## config.mk

```make
export PLATFORM = asap7
export DESIGN_NAME = pixel_stream_framer
export DESIGN_NICKNAME = d
export VERILOG_FILES = /design/src/rtl/pixel_stream_pkg.sv /design/src/rtl/sync_fifo.sv /design/src/rtl/pixel_stream_framer.sv
export SDC_FILE = /design/constraint.sdc
export NUM_CORES = 1
export LEC_CHECK = 0
export BUFFER_PORTS_ARGS = -buffer_cell BUFx2_ASAP7_75t_R
export CORE_ASPECT_RATIO = 0.7
export CORE_MARGIN = 1
export CORE_UTILIZATION = 35
export CORNER = TC
export CTS_CLUSTER_DIAMETER = 25
export DETAILED_ROUTE_END_ITERATION = 16
export PLACE_DENSITY = 0.5
export SYNTH_ARGS = -nofsm -noshare
export SYNTH_HDL_FRONTEND = slang
export SYNTH_SLANG_ARGS = --single-unit
export TNS_END_PERCENT = 50
```

## constraint.sdc

```tcl
# times in ps, capacitances in fF
create_clock -name clk -period 410 [get_ports clk]
set_clock_uncertainty 15 [all_clocks]
set_input_delay 82 -clock clk [delete_from_list [all_inputs] [get_ports clk]]
set_output_delay 82 -clock clk [all_outputs]
set_load 1 [all_outputs]
```

## src/rtl/pixel_stream_pkg.sv

```systemverilog
// Shared definitions for the pixel stream framer.
//   IMG_W_DEFAULT / IMG_H_DEFAULT : default raster size (pixels per row, rows per frame)
//   beat_t                        : one buffered output beat {data, sof, eol, eof}
//   state_t                       : framer state machine encoding
package pixel_stream_pkg;

    localparam int IMG_W_DEFAULT = 3124;
    localparam int IMG_H_DEFAULT = 3030;

    typedef struct packed {
        logic [7:0] data;
        logic       sof;
        logic       eol;
        logic       eof;
    } beat_t;

    localparam int BEAT_W = $bits(beat_t);

    typedef enum logic {
        ST_IDLE   = 1'b0,
        ST_ACTIVE = 1'b1
    } state_t;

endpackage

```

## src/rtl/sync_fifo.sv

```systemverilog
// Single-clock FIFO with registered storage.
//   clk, rst        : clock, synchronous active-high reset (clears pointers)
//   i_push, i_data  : write request and data; accepted when not full, or when
//                     a pop happens in the same cycle
//   i_pop           : read request; ignored while empty
//   o_data          : head entry (don't-care while empty)
//   o_full, o_empty : occupancy flags
// Reads come straight from the storage array, so nothing written this cycle
// can reach o_data before the next edge.
module sync_fifo #(
    parameter int WIDTH = 11,
    parameter int DEPTH = 16
) (
    input  logic             clk,
    input  logic             rst,
    input  logic             i_push,
    input  logic [WIDTH-1:0] i_data,
    input  logic             i_pop,
    output logic [WIDTH-1:0] o_data,
    output logic             o_full,
    output logic             o_empty
);

    localparam int AW = $clog2(DEPTH);

    logic [WIDTH-1:0] r_mem [DEPTH];
    // One extra pointer bit distinguishes full from empty.
    logic [AW:0]      r_wr_ptr;
    logic [AW:0]      r_rd_ptr;
    logic             w_do_push;
    logic             w_do_pop;

    assign o_empty   = (r_wr_ptr == r_rd_ptr);
    assign o_full    = (r_wr_ptr[AW] != r_rd_ptr[AW]) &&
                       (r_wr_ptr[AW-1:0] == r_rd_ptr[AW-1:0]);
    assign w_do_pop  = i_pop && !o_empty;
    // When full, the slot being written is the one being read out this cycle.
    assign w_do_push = i_push && (!o_full || w_do_pop);
    assign o_data    = r_mem[r_rd_ptr[AW-1:0]];

    always_ff @(posedge clk) begin
        if (rst) begin
            r_wr_ptr <= '0;
            r_rd_ptr <= '0;
        end else begin
            if (w_do_push) r_wr_ptr <= r_wr_ptr + 1'b1;
            if (w_do_pop)  r_rd_ptr <= r_rd_ptr + 1'b1;
        end
    end

    always_ff @(posedge clk) begin
        if (w_do_push) r_mem[r_wr_ptr[AW-1:0]] <= i_data;
    end

endmodule

```

## src/rtl/pixel_stream_framer.sv

```systemverilog
// Tags a raw pixel stream with raster position and buffers it for a
// downstream consumer.
//   clk, rst          : clock, synchronous active-high reset
//   pix_in, pix_valid : incoming pixel; the source cannot be stalled
//   m_data, m_sof, m_eol, m_eof, m_valid, m_ready : output beat stream
//   frame_done        : one-cycle pulse after the last pixel of a frame is sampled
//   overflow          : sticky, set when any pixel is dropped
//   clr_overflow      : clears overflow and drop_cnt (a same-cycle drop wins)
//   drop_cnt          : saturating count of dropped pixels
// Handshake: a beat transfers on every rising edge where m_valid && m_ready;
// while m_valid && !m_ready the beat holds steady; m_valid is FIFO not-empty.
module pixel_stream_framer
    import pixel_stream_pkg::*;
#(
    parameter int IMG_W      = IMG_W_DEFAULT,
    parameter int IMG_H      = IMG_H_DEFAULT,
    parameter int FIFO_DEPTH = 16
) (
    input  logic        clk,
    input  logic        rst,
    input  logic [7:0]  pix_in,
    input  logic        pix_valid,
    output logic [7:0]  m_data,
    output logic        m_sof,
    output logic        m_eol,
    output logic        m_eof,
    output logic        m_valid,
    input  logic        m_ready,
    output logic        frame_done,
    output logic        overflow,
    input  logic        clr_overflow,
    output logic [15:0] drop_cnt
);

    localparam int COL_W = (IMG_W > 1) ? $clog2(IMG_W) : 1;
    localparam int ROW_W = (IMG_H > 1) ? $clog2(IMG_H) : 1;

    logic [COL_W-1:0]  r_col;
    logic [ROW_W-1:0]  r_row;
    state_t            r_state;
    state_t            w_state_next;
    logic              r_frame_done;
    logic              w_frame_done_next;
    logic              r_overflow;
    logic [15:0]       r_drop_cnt;

    logic              w_accept;
    logic              w_pop;
    logic              w_drop;
    logic              w_full;
    logic              w_empty;
    logic              w_sof;
    logic              w_eol;
    logic              w_eof;
    beat_t             w_beat_in;
    beat_t             w_beat_out;
    logic [BEAT_W-1:0] w_fifo_dout;

    // Pixels arriving during reset are discarded, not counted.
    assign w_accept  = pix_valid && !rst;
    assign w_sof     = (r_col == '0) && (r_row == '0);
    assign w_eol     = (r_col == COL_W'(IMG_W - 1));
    assign w_eof     = w_eol && (r_row == ROW_W'(IMG_H - 1));
    assign w_beat_in = {pix_in, w_sof, w_eol, w_eof};
    assign w_pop     = m_valid && m_ready;
    assign w_drop    = w_accept && w_full && !w_pop;

    sync_fifo #(
        .WIDTH (BEAT_W),
        .DEPTH (FIFO_DEPTH)
    ) u_fifo (
        .clk     (clk),
        .rst     (rst),
        .i_push  (w_accept),
        .i_data  (w_beat_in),
        .i_pop   (w_pop),
        .o_data  (w_fifo_dout),
        .o_full  (w_full),
        .o_empty (w_empty)
    );

    assign w_beat_out = beat_t'(w_fifo_dout);
    assign m_valid    = !w_empty;
    assign m_data     = w_beat_out.data;
    // Tags are forced low while empty so reset leaves them at zero.
    assign m_sof      = m_valid && w_beat_out.sof;
    assign m_eol      = m_valid && w_beat_out.eol;
    assign m_eof      = m_valid && w_beat_out.eof;
    assign frame_done = r_frame_done;
    assign overflow   = r_overflow;
    assign drop_cnt   = r_drop_cnt;

    // Raster position advances on every accepted pixel, dropped or not.
    always_ff @(posedge clk) begin
        if (rst) begin
            r_col <= '0;
            r_row <= '0;
        end else if (w_accept) begin
            if (w_eol) begin
                r_col <= '0;
                r_row <= w_eof ? '0 : r_row + 1'b1;
            end else begin
                r_col <= r_col + 1'b1;
            end
        end
    end

    always_ff @(posedge clk) begin
        if (rst) begin
            r_state      <= ST_IDLE;
            r_frame_done <= 1'b0;
        end else begin
            r_state      <= w_state_next;
            r_frame_done <= w_frame_done_next;
        end
    end

    always_comb begin
        w_state_next      = r_state;
        w_frame_done_next = 1'b0;
        case (r_state)
            ST_IDLE: begin
                if (w_accept) begin
                    // A one-pixel frame completes without leaving IDLE.
                    if (w_eof) w_frame_done_next = 1'b1;
                    else       w_state_next      = ST_ACTIVE;
                end
            end
            ST_ACTIVE: begin
                if (w_accept && w_eof) begin
                    w_state_next      = ST_IDLE;
                    w_frame_done_next = 1'b1;
                end
            end
            default: w_state_next = ST_IDLE;
        endcase
    end

    // A drop in the same cycle as a clear restarts the count at one.
    always_ff @(posedge clk) begin
        if (rst) begin
            r_overflow <= 1'b0;
            r_drop_cnt <= '0;
        end else if (w_drop) begin
            r_overflow <= 1'b1;
            if (clr_overflow)               r_drop_cnt <= 16'd1;
            else if (r_drop_cnt != 16'hFFFF) r_drop_cnt <= r_drop_cnt + 16'd1;
        end else if (clr_overflow) begin
            r_overflow <= 1'b0;
            r_drop_cnt <= '0;
        end
    end

endmodule

```

==> impl_metrics.env, run 1 <==
export IMPL_status="complete, but fails checks"
export IMPL_violations="setup timing"
export IMPL_grt_pass1_wl_mm=5.824
export IMPL_ys_top_cells_by_area="DFFHQNx1, NAND2x1, OA21x2"
export IMPL_synth_area_per_cell_um2=0.1263
export IMPL_synth_simple_gate_area_share_pct=26.85
export IMPL_critPathArrivalTime_ps=372
export IMPL_die_h_um=20.34
export IMPL_place_gp_congestion=0.5671
export IMPL_track_usage_pct=8.101
export IMPL_yosysUniqueCellTypes=32
export IMPL_fin_crit_ps=469.1
export IMPL_crit_type="flop to output port"
export IMPL_drtIter0Drc=228
export IMPL_p_comb_share_pct=21.5
export IMPL_top_usage_layer="M2"
export IMPL_port_buffers=42
export IMPL_cts_sinks=232
export IMPL_seqPwrFrac_pct=47.5
export IMPL_io_pins=43
export IMPL_clockBufferDepth=3
export IMPL_vias_per_cell=7.785
export IMPL_slew_violations=0
export IMPL_synth_comb_area_leader="simple AND/OR/NAND/NOR gates"
export IMPL_synth_largest_area_cell="DFFHQNx1"
export IMPL_worst_pin_slew_ps=126.0
export IMPL_core_area_um2=472.8
export IMPL_p_sw_mw=0.4379
export IMPL_netlist_area_um2=168.1
export IMPL_hold_violations=0
export IMPL_nNetsFinal=1346
export IMPL_ys_warn_count=1
export IMPL_cp_end_kind="output port"
export IMPL_synth_top_cell_area_share_pct=40.25
export IMPL_ir_drop_mv=3.430
export IMPL_maxCapViolations=0
export IMPL_finalPower_mw=1.653
export IMPL_drc_errors=0
export IMPL_vias=11750
export IMPL_clkTransAtPathRegs_ps=16
export IMPL_dieArea_um2=573.3
export IMPL_htreeDepth=1
export IMPL_synthAdderAreaFrac_pct=0
export IMPL_hp_class="primary input to flop"
export IMPL_synth_compound_area_share_pct=22.88
export IMPL_hold_slack_ps=10.95
export IMPL_initial_utilization_pct=35.55
export IMPL_sw_frac_of_total_pct=26.49
export IMPL_synthXorXnorAreaFrac_pct=1.813
export IMPL_grt_pass1_vias=9953
export IMPL_diodes=0
export IMPL_wire_per_inst_um=2.618
export IMPL_yosys_register_bits=232
export IMPL_dr_pass1_iters=3
export IMPL_gr_usage_m3_pct=14.44
export IMPL_synthCells=1331
export IMPL_drtAntennaViolNets=0
export IMPL_synthArstFlopShare_pct=0
export IMPL_critPathRequiredTime_ps=313
export IMPL_cts_buffers=15
export IMPL_critPathMaxFanout=14
export IMPL_hpwl_mm=2.428
export IMPL_fin_setup_tns_ps=-609.3
export IMPL_cts_tree="done"
export IMPL_fin_ws_ps=-59.06
export IMPL_ys_seq_area_share_pct=40.25
export IMPL_rsz0062_at_grt="yes"
export IMPL_cts_root_buffer="BUFx8"
export IMPL_place_ws_ps=25.29
export IMPL_row_count=67
export IMPL_synth_fp_nets=1344
export IMPL_gr_total_overflow=0
export IMPL_m4_usage_pct=1.457
export IMPL_powerDensity_nw_per_um2=9108
export IMPL_max_slew_margin_pct=60.63
export IMPL_grtUsagem2_pct=22.55
export IMPL_p_leak_nw=176.0
export IMPL_finalCritPeriodShare_pct=114.4
export IMPL_p_clk_share_pct=31.0
export IMPL_setup_viol=12
export IMPL_cts_hold_buffers_added=0
export IMPL_crit_path_start_kind="flop"
export IMPL_intPower_mw=1.215
export IMPL_yosysMostFrequentCell="DFFHQNx1"
export IMPL_drive_gt1_share_pct=32.66
export IMPL_grt_start_max_net_pins=31
export IMPL_clock_latency_ps=87
export IMPL_routed_wl_mm=3.950
export IMPL_syn_to_final_growth_pct=7.971
export IMPL_ys_flop_type="DFFHQNx1"
export IMPL_max_freq_mhz=2132
export IMPL_die_width_um=28.19
export IMPL_synthTopCellsByCount="DFFHQNx1, NAND2x1, OA21x2"
path summary, 6_finish.rpt:
path	from	endpoint	slack, ps	depth (start not counted)
setup / recovery	flop	m_eof	-59	8
hold / removal	rst	r_col[1]	11	2
setup reg to reg	u_fifo.r_rd_ptr[2]	u_fifo.r_mem[2][3]	42	5
hold reg to reg	u_fifo.r_mem[1][1]	u_fifo.r_mem[1][1]	41	1
registers in the layout, indices dropped and copies added (netlist names), named ones only:
| signal | flops |
|---|---|
| u_fifo.r_mem | 176 |
| drop_cnt | 16 |
| r_col | 12 |
| r_row | 12 |
| u_fifo.r_rd_ptr | 5 |
| u_fifo.r_wr_ptr | 5 |
| frame_done | 1 |
| overflow | 1 |
critical path: stages, from the launching register on:
cell,delay (ps)
DFFHQNx3,75
BUFx3,27
BUFx12f,20
BUFx6f,27
OA211x2,34
OR3x1,32
AND3x1,21
OA21x2,24
BUFx2,20
logic make-up after synthesis:
| group | count (synthesis) |
|---|---|
| xor+xnor | 19 |
| simple gates | 502 |
| compound gates | 345 |
| flops | 232 |
| buf+inv | 233 |
per-layer routing:
metal / part of all wire, % / wire, um / vias up
M7: 0 / 0 / -
M6: 0 / 0 / 0
M5: 1.9 / 77 / 0
M4: 5.8 / 231 / 68
M3: 43 / 1692 / 509
M2: 49 / 1949 / 6669
M1: - / - / 4502
what timing repair did:
| item | CTS | global route |
|---|---|---|
| gates resized for setup | 45 | 2 |
| cloned | 13 | 0 |
| endpoints found under the setup margin | 12 | 12 |
| hold endpoints to repair | 0 | 0 |
| pin swaps | 16 | 3 |
| setup buffers | 5 | 0 |
per-stage QoR:
stage | std cells | utilization, % | cell area, um^2
finish | 1509 | 38.39 | 181.5
global route | 1509 | 38.39 | 181.5
CTS | 1509 | 38.37 | 181.4
detailed placement | 1466 | 36.26 | 171.4
global placement | 1466 | 36.26 | 171.4
floorplan | 1331 | - | 168.1
layout make-up:
| cell class | instances | area, um^2 |
|---|---|---|
| Clock buffer | 22 | 5.190 |
| Timing Repair Buffer | 95 | 11.02 |
| Tap cell | 168 | 4.899 |
| Inverter | 123 | 5.380 |
| Sequential cell | 232 | 67.68 |
| Clock inverter | 3 | 0.5395 |
| Multi-Input combinational cell | 866 | 86.78 |
| Fill cell | 2334 | 291.3 |
cell usage in the layout, fill, tap and decap left out, types with 16 or more instances in the layout:
master	count
DFFHQNx1	231
NAND2x1	221
OA21x2	125
INVx1	123
AND3x1	102
OA211x2	100
AO21x1	71
OR3x1	71
BUFx2	42
BUFx3	27
OR2x2	22
NOR2x1	21
AND2x2	18
OR4x1	16
power groups by stage:
stage / clock network (mW) / logic, mW / registers (mW)
6_report: 0.512 / 0.355 / 0.786
5_1_grt: 0.539 / 0.370 / 0.788
4_1_cts: 0.519 / 0.356 / 0.787
3_5_place_dp: 0 / 0.311 / 0.808
3_3_place_gp: 0 / 0.310 / 0.809
2_1_floorplan: 0 / 0.268 / 0.804
Note: power is estimated with default switching activity, not from simulation.
==> run 2, diff against run 1 <==
- CORE_MARGIN: 1 -> 1.5
- REMOVE_ABC_BUFFERS: not set -> 1
==> impl_metrics.env, run 2 (synthesis gave the netlist of run 1 again) <==
export IMPL_critical_path_endpoint="m_data[1]"
export IMPL_cp_end_kind="output port"
export IMPL_vias_per_cell=7.840
export IMPL_rr_worst_depth=6
export IMPL_cts_buffers=15
export IMPL_max_slew_margin_pct=57.19
export IMPL_die_width_um=29.19
export IMPL_layout_commonest_cell="DFFHQNx1"
export IMPL_crit_path_start_kind="flop"
export IMPL_clkTransAtPathRegs_ps=16
export IMPL_drc_errors=0
export IMPL_place_gp_congestion=0.5682
export IMPL_status="complete, but fails checks"
export IMPL_slew_violations=0
export IMPL_vias=11840
export IMPL_setup_viol=12
export IMPL_diodes=0
export IMPL_htreeDepth=1
export IMPL_critPathArrivalTime_ps=368
export IMPL_crit_type="flop to output port"
export IMPL_hold_slack_ps=19.03
export IMPL_worst_pin_slew_ps=137.0
export IMPL_powerDensity_nw_per_um2=9141
export IMPL_finalPower_mw=1.648
export IMPL_port_buffers=42
export IMPL_critPathMaxFanout=8
export IMPL_core_area_um2=472.8
export IMPL_cts_root_buffer="BUFx8"
export IMPL_clock_latency_ps=84
export IMPL_violations="setup timing"
export IMPL_drive_gt1_share_pct=32.56
export IMPL_max_freq_mhz=2152
export IMPL_grt_pass1_vias=9881
export IMPL_hpwl_mm=2.533
export IMPL_critPathRequiredTime_ps=313
export IMPL_layout_common_cells="DFFHQNx1, NAND2x1, OA21x2"
export IMPL_rsz0062_at_grt="yes"
export IMPL_initial_utilization_pct=35.55
export IMPL_grt_start_max_net_pins=39
export IMPL_largest_register_ffs=176
export IMPL_dr_pass1_iters=4
export IMPL_fin_ws_ps=-54.73
export IMPL_cts_tree="done"
export IMPL_drtIter0Drc=278
export IMPL_reg2reg_to="u_fifo.r_mem[15][4]"
export IMPL_cts_sinks=232
export IMPL_maxCapViolations=0
export IMPL_row_count=67
export IMPL_hold_violations=0
export IMPL_timing_rr_start="u_fifo.r_rd_ptr[2]"
export IMPL_routed_wl_mm=4.067
export IMPL_gr_total_overflow=0
export IMPL_drtAntennaViolNets=0
export IMPL_finalCritPeriodShare_pct=113.3
export IMPL_syn_to_final_growth_pct=7.286
export IMPL_grt_pass1_wl_mm=5.899
export IMPL_nNetsFinal=1348
export IMPL_ir_drop_mv=2.974
export IMPL_dieArea_um2=622.8
export IMPL_die_h_um=21.34
export IMPL_p_leak_nw=173.5
export IMPL_fin_crit_ps=464.7
export IMPL_clockBufferDepth=3
export IMPL_r2r_slack_ps=34
export IMPL_track_usage_pct=7.450
export IMPL_wire_per_inst_um=2.693
export IMPL_io_pins=43
export IMPL_hp_class="primary input to flop"
[run 2: critical path, stage by stage, from the launching register on]
cell and delay (ps):
DFFHQNx3 85, BUFx12f 29, BUFx12f 21, BUFx3 21
OA211x2 30, OR3x1 30, AND3x1 17, OR2x2 22
BUFx2 20
[run 2: power breakdown]
part | total (mW) | switching [mW] | internal, mW
registers | 0.787 | 0.0375 | 0.750
logic | 0.332 | 0.143 | 0.188
clock network | 0.530 | 0.242 | 0.288
[run 2: cell type report]
cell class | count | area, um^2
fill | 2338 | 292.5
multi-input combinational | 866 | 86.75
sequential | 232 | 67.68
timing repair buffer | 97 | 9.885
clock buffer | 24 | 5.745
inverter | 123 | 5.380
tap | 168 | 4.899
[run 2: how the worst min path moves through the flow]
stage	from	slack, ps	depth (start not counted)	endpoint
CTS	rst	15	2	r_col[1]
finish	rst	19	2	r_col[1]
detailed placement	u_fifo.r_mem[1][1]	41	1	u_fifo.r_mem[1][1]
floorplan	u_fifo.r_mem[5][1]	39	1	u_fifo.r_mem[5][1]
global route	rst	15	2	r_col[1]
global placement	u_fifo.r_mem[5][1]	40	1	u_fifo.r_mem[5][1]
[run 2: through the flow]
stage / utilization [%] / setup slack [ps] / std cells / area [um^2] / TNS (ps)
after floorplan: - / -442.9 / 1221 / 159.7 / -15676
after global placement: 36.35 / 31.06 / 1473 / 171.9 / 0
after detailed placement: 36.35 / 30.76 / 1473 / 171.9 / 0
after CTS: 37.65 / -55.30 / 1497 / 178.0 / -588.8
final: 38.14 / -54.73 / 1510 / 180.3 / -584.1
after global routing: 38.14 / -64.44 / 1510 / 180.3 / -718.6
[run 2: metal layers]
| layer | vias to the layer above | GRT usage [%] | routed length, um |
|---|---|---|---|
| M4 | 69 | 1.758 | 305 |
| M1 | 4505 | - | - |
| M7 | - | 0 | 0 |
| M5 | 2 | 0.9684 | 75 |
| M3 | 563 | 12.84 | 1692 |
| M6 | 0 | 0 | 0 |
| M2 | 6700 | 20.86 | 1994 |
[run 2: what timing repair did]
item                                    in CTS  in global routing
gates cloned                                 0                  6
endpoints found under the setup margin      12                 12
pin swaps                                    0                  3
hold buffers                                 0                  0
setup buffers                                0                  7
resized for setup                            8                 23
==> run 3, diff against run 2 <==
- SETUP_SLACK_MARGIN: not set -> 50.0
- SKIP_LAST_GASP: not set -> 1
==> impl_metrics.env, run 3 (synthesis gave the netlist of run 1 again) <==
export IMPL_status="complete, but fails checks"
export IMPL_violations="setup timing"
export IMPL_cts_tree="done"
export IMPL_cts_sinks=232
export IMPL_drtIter0Drc=263
export IMPL_layout_commonest_cell="DFFHQNx1"
export IMPL_p_leak_nw=181.4
export IMPL_finalPower_mw=1.675
export IMPL_die_width_um=29.19
export IMPL_rsz0062_at_grt="yes"
export IMPL_finalNonFillerCells=1547
export IMPL_critPathArrivalTime_ps=368
export IMPL_place_gp_congestion=0.5682
export IMPL_hp_class="primary input to flop"
export IMPL_routed_wl_mm=4.466
export IMPL_place_inst=1473
export IMPL_grt_pass1_vias=9925
export IMPL_diodes=0
export IMPL_track_usage_pct=7.497
export IMPL_max_slew_margin_pct=56.44
export IMPL_cts_hold_buffers_added=0
export IMPL_powerDensity_nw_per_um2=9030
export IMPL_gr_total_overflow=0
export IMPL_clkTransAtPathRegs_ps=17
export IMPL_finalCritPeriodShare_pct=113.5
export IMPL_fin_ws_ps=-55.48
export IMPL_io_pins=43
export IMPL_num_fill_cells=2353
export IMPL_cp_end_kind="output port"
export IMPL_ir_drop_mv=2.996
export IMPL_largest_register_ffs=176
export IMPL_layout_common_cells="DFFHQNx1, NAND2x1, OA21x2"
export IMPL_hold_violations=0
export IMPL_vias_per_cell=7.967
export IMPL_place_ws_ps=30.76
export IMPL_dieArea_um2=622.8
export IMPL_row_count=67
export IMPL_port_buffers=42
export IMPL_core_area_um2=472.8
export IMPL_grt_start_max_net_pins=39
export IMPL_clock_latency_ps=84
export IMPL_fin_area_um2=185.5
export IMPL_placed_area_um2=171.9
export IMPL_nNetsFinal=1385
export IMPL_cts_buffers=15
export IMPL_worst_pin_slew_ps=139.4
export IMPL_htreeDepth=1
export IMPL_wire_per_inst_um=2.887
export IMPL_slew_violations=0
export IMPL_vias=12330
export IMPL_die_h_um=21.34
export IMPL_drc_errors=0
export IMPL_critPathRequiredTime_ps=313
export IMPL_drtAntennaViolNets=0
export IMPL_maxCapViolations=0
export IMPL_max_freq_mhz=2148
export IMPL_fin_crit_ps=465.5
export IMPL_grt_pass1_wl_mm=5.933
export IMPL_syn_to_final_growth_pct=10.38
export IMPL_hpwl_mm=2.533
export IMPL_crit_type="flop to output port"
export IMPL_cts_root_buffer="BUFx8"
export IMPL_clockBufferDepth=3
export IMPL_dr_pass1_iters=4
export IMPL_critPathMaxFanout=9
export IMPL_crit_path_start_kind="flop"
export IMPL_setup_viol=11
export IMPL_initial_utilization_pct=35.55
export IMPL_drive_gt1_share_pct=34.59
run 3: metal layers:
layer  wire length, um  global-route usage, %
M5                  82                 0.9684
M6                   0                      0
M3                1876                  12.93
M7                   0                      0
M4                 394                  1.789
M2                2113                  20.98
run 3: worst max-delay path: stages (launching register included):
cell and delay (ps):
DFFHQNx3 85, BUFx12f 29, BUFx4f 28, OA211x2 39
OR3x1 34, AND3x1 19, OA21x2 25, BUFx2 20
run 3: cell type report:
| cell class | instances | area (um^2) | share of cell area, % |
|---|---|---|---|
| Multi-Input combinational cell | 874 | 88.75 | 47.83 |
| Timing Repair Buffer | 126 | 13.09 | 7.056 |
| Inverter | 123 | 5.380 | 2.900 |
| Tap cell | 168 | 4.899 | 2.640 |
| Clock buffer | 24 | 5.745 | 3.096 |
| Sequential cell | 232 | 67.68 | 36.48 |
run 3: power by group:
group	total (mW)	internal [mW]	switching, mW
clock	0.530	0.288	0.242
sequential	0.787	0.750	0.0375
combinational	0.358	0.205	0.153
total	1.68	1.24	0.433
run 3: through the flow:
stage	TNS, ps	hold WS (ps)	utilization, %
final	-580.0	18.46	39.24
after global routing	-691.8	15.35	39.24
after CTS	-568.9	14.62	37.85
after detailed placement	0	40.74	36.35
after global placement	0	40.09	36.35
after floorplan	-15676	38.65	-
run 3: repair_timing:
item / 4_1_cts / 5_1_grt
gates resized for setup: 13 / 34
endpoints found under the hold margin: 0 / 0
setup endpoints to repair: 25 / 178
gates cloned: 1 / 17
pin swaps: 1 / 7
setup buffers: 8 / 24
run 3: worst paths after layout:
kind                                    startpoint                 end  slack (ps)  cells past startpoint
worst min-delay path                           rst            r_col[1]          18                      2
worst min register to register  u_fifo.r_mem[1][1]  u_fifo.r_mem[1][1]          41                      1
worst max register to register  u_fifo.r_wr_ptr[3]  u_fifo.r_mem[7][8]          32                     10
worst max-delay path                          flop               m_eol         -55                      7
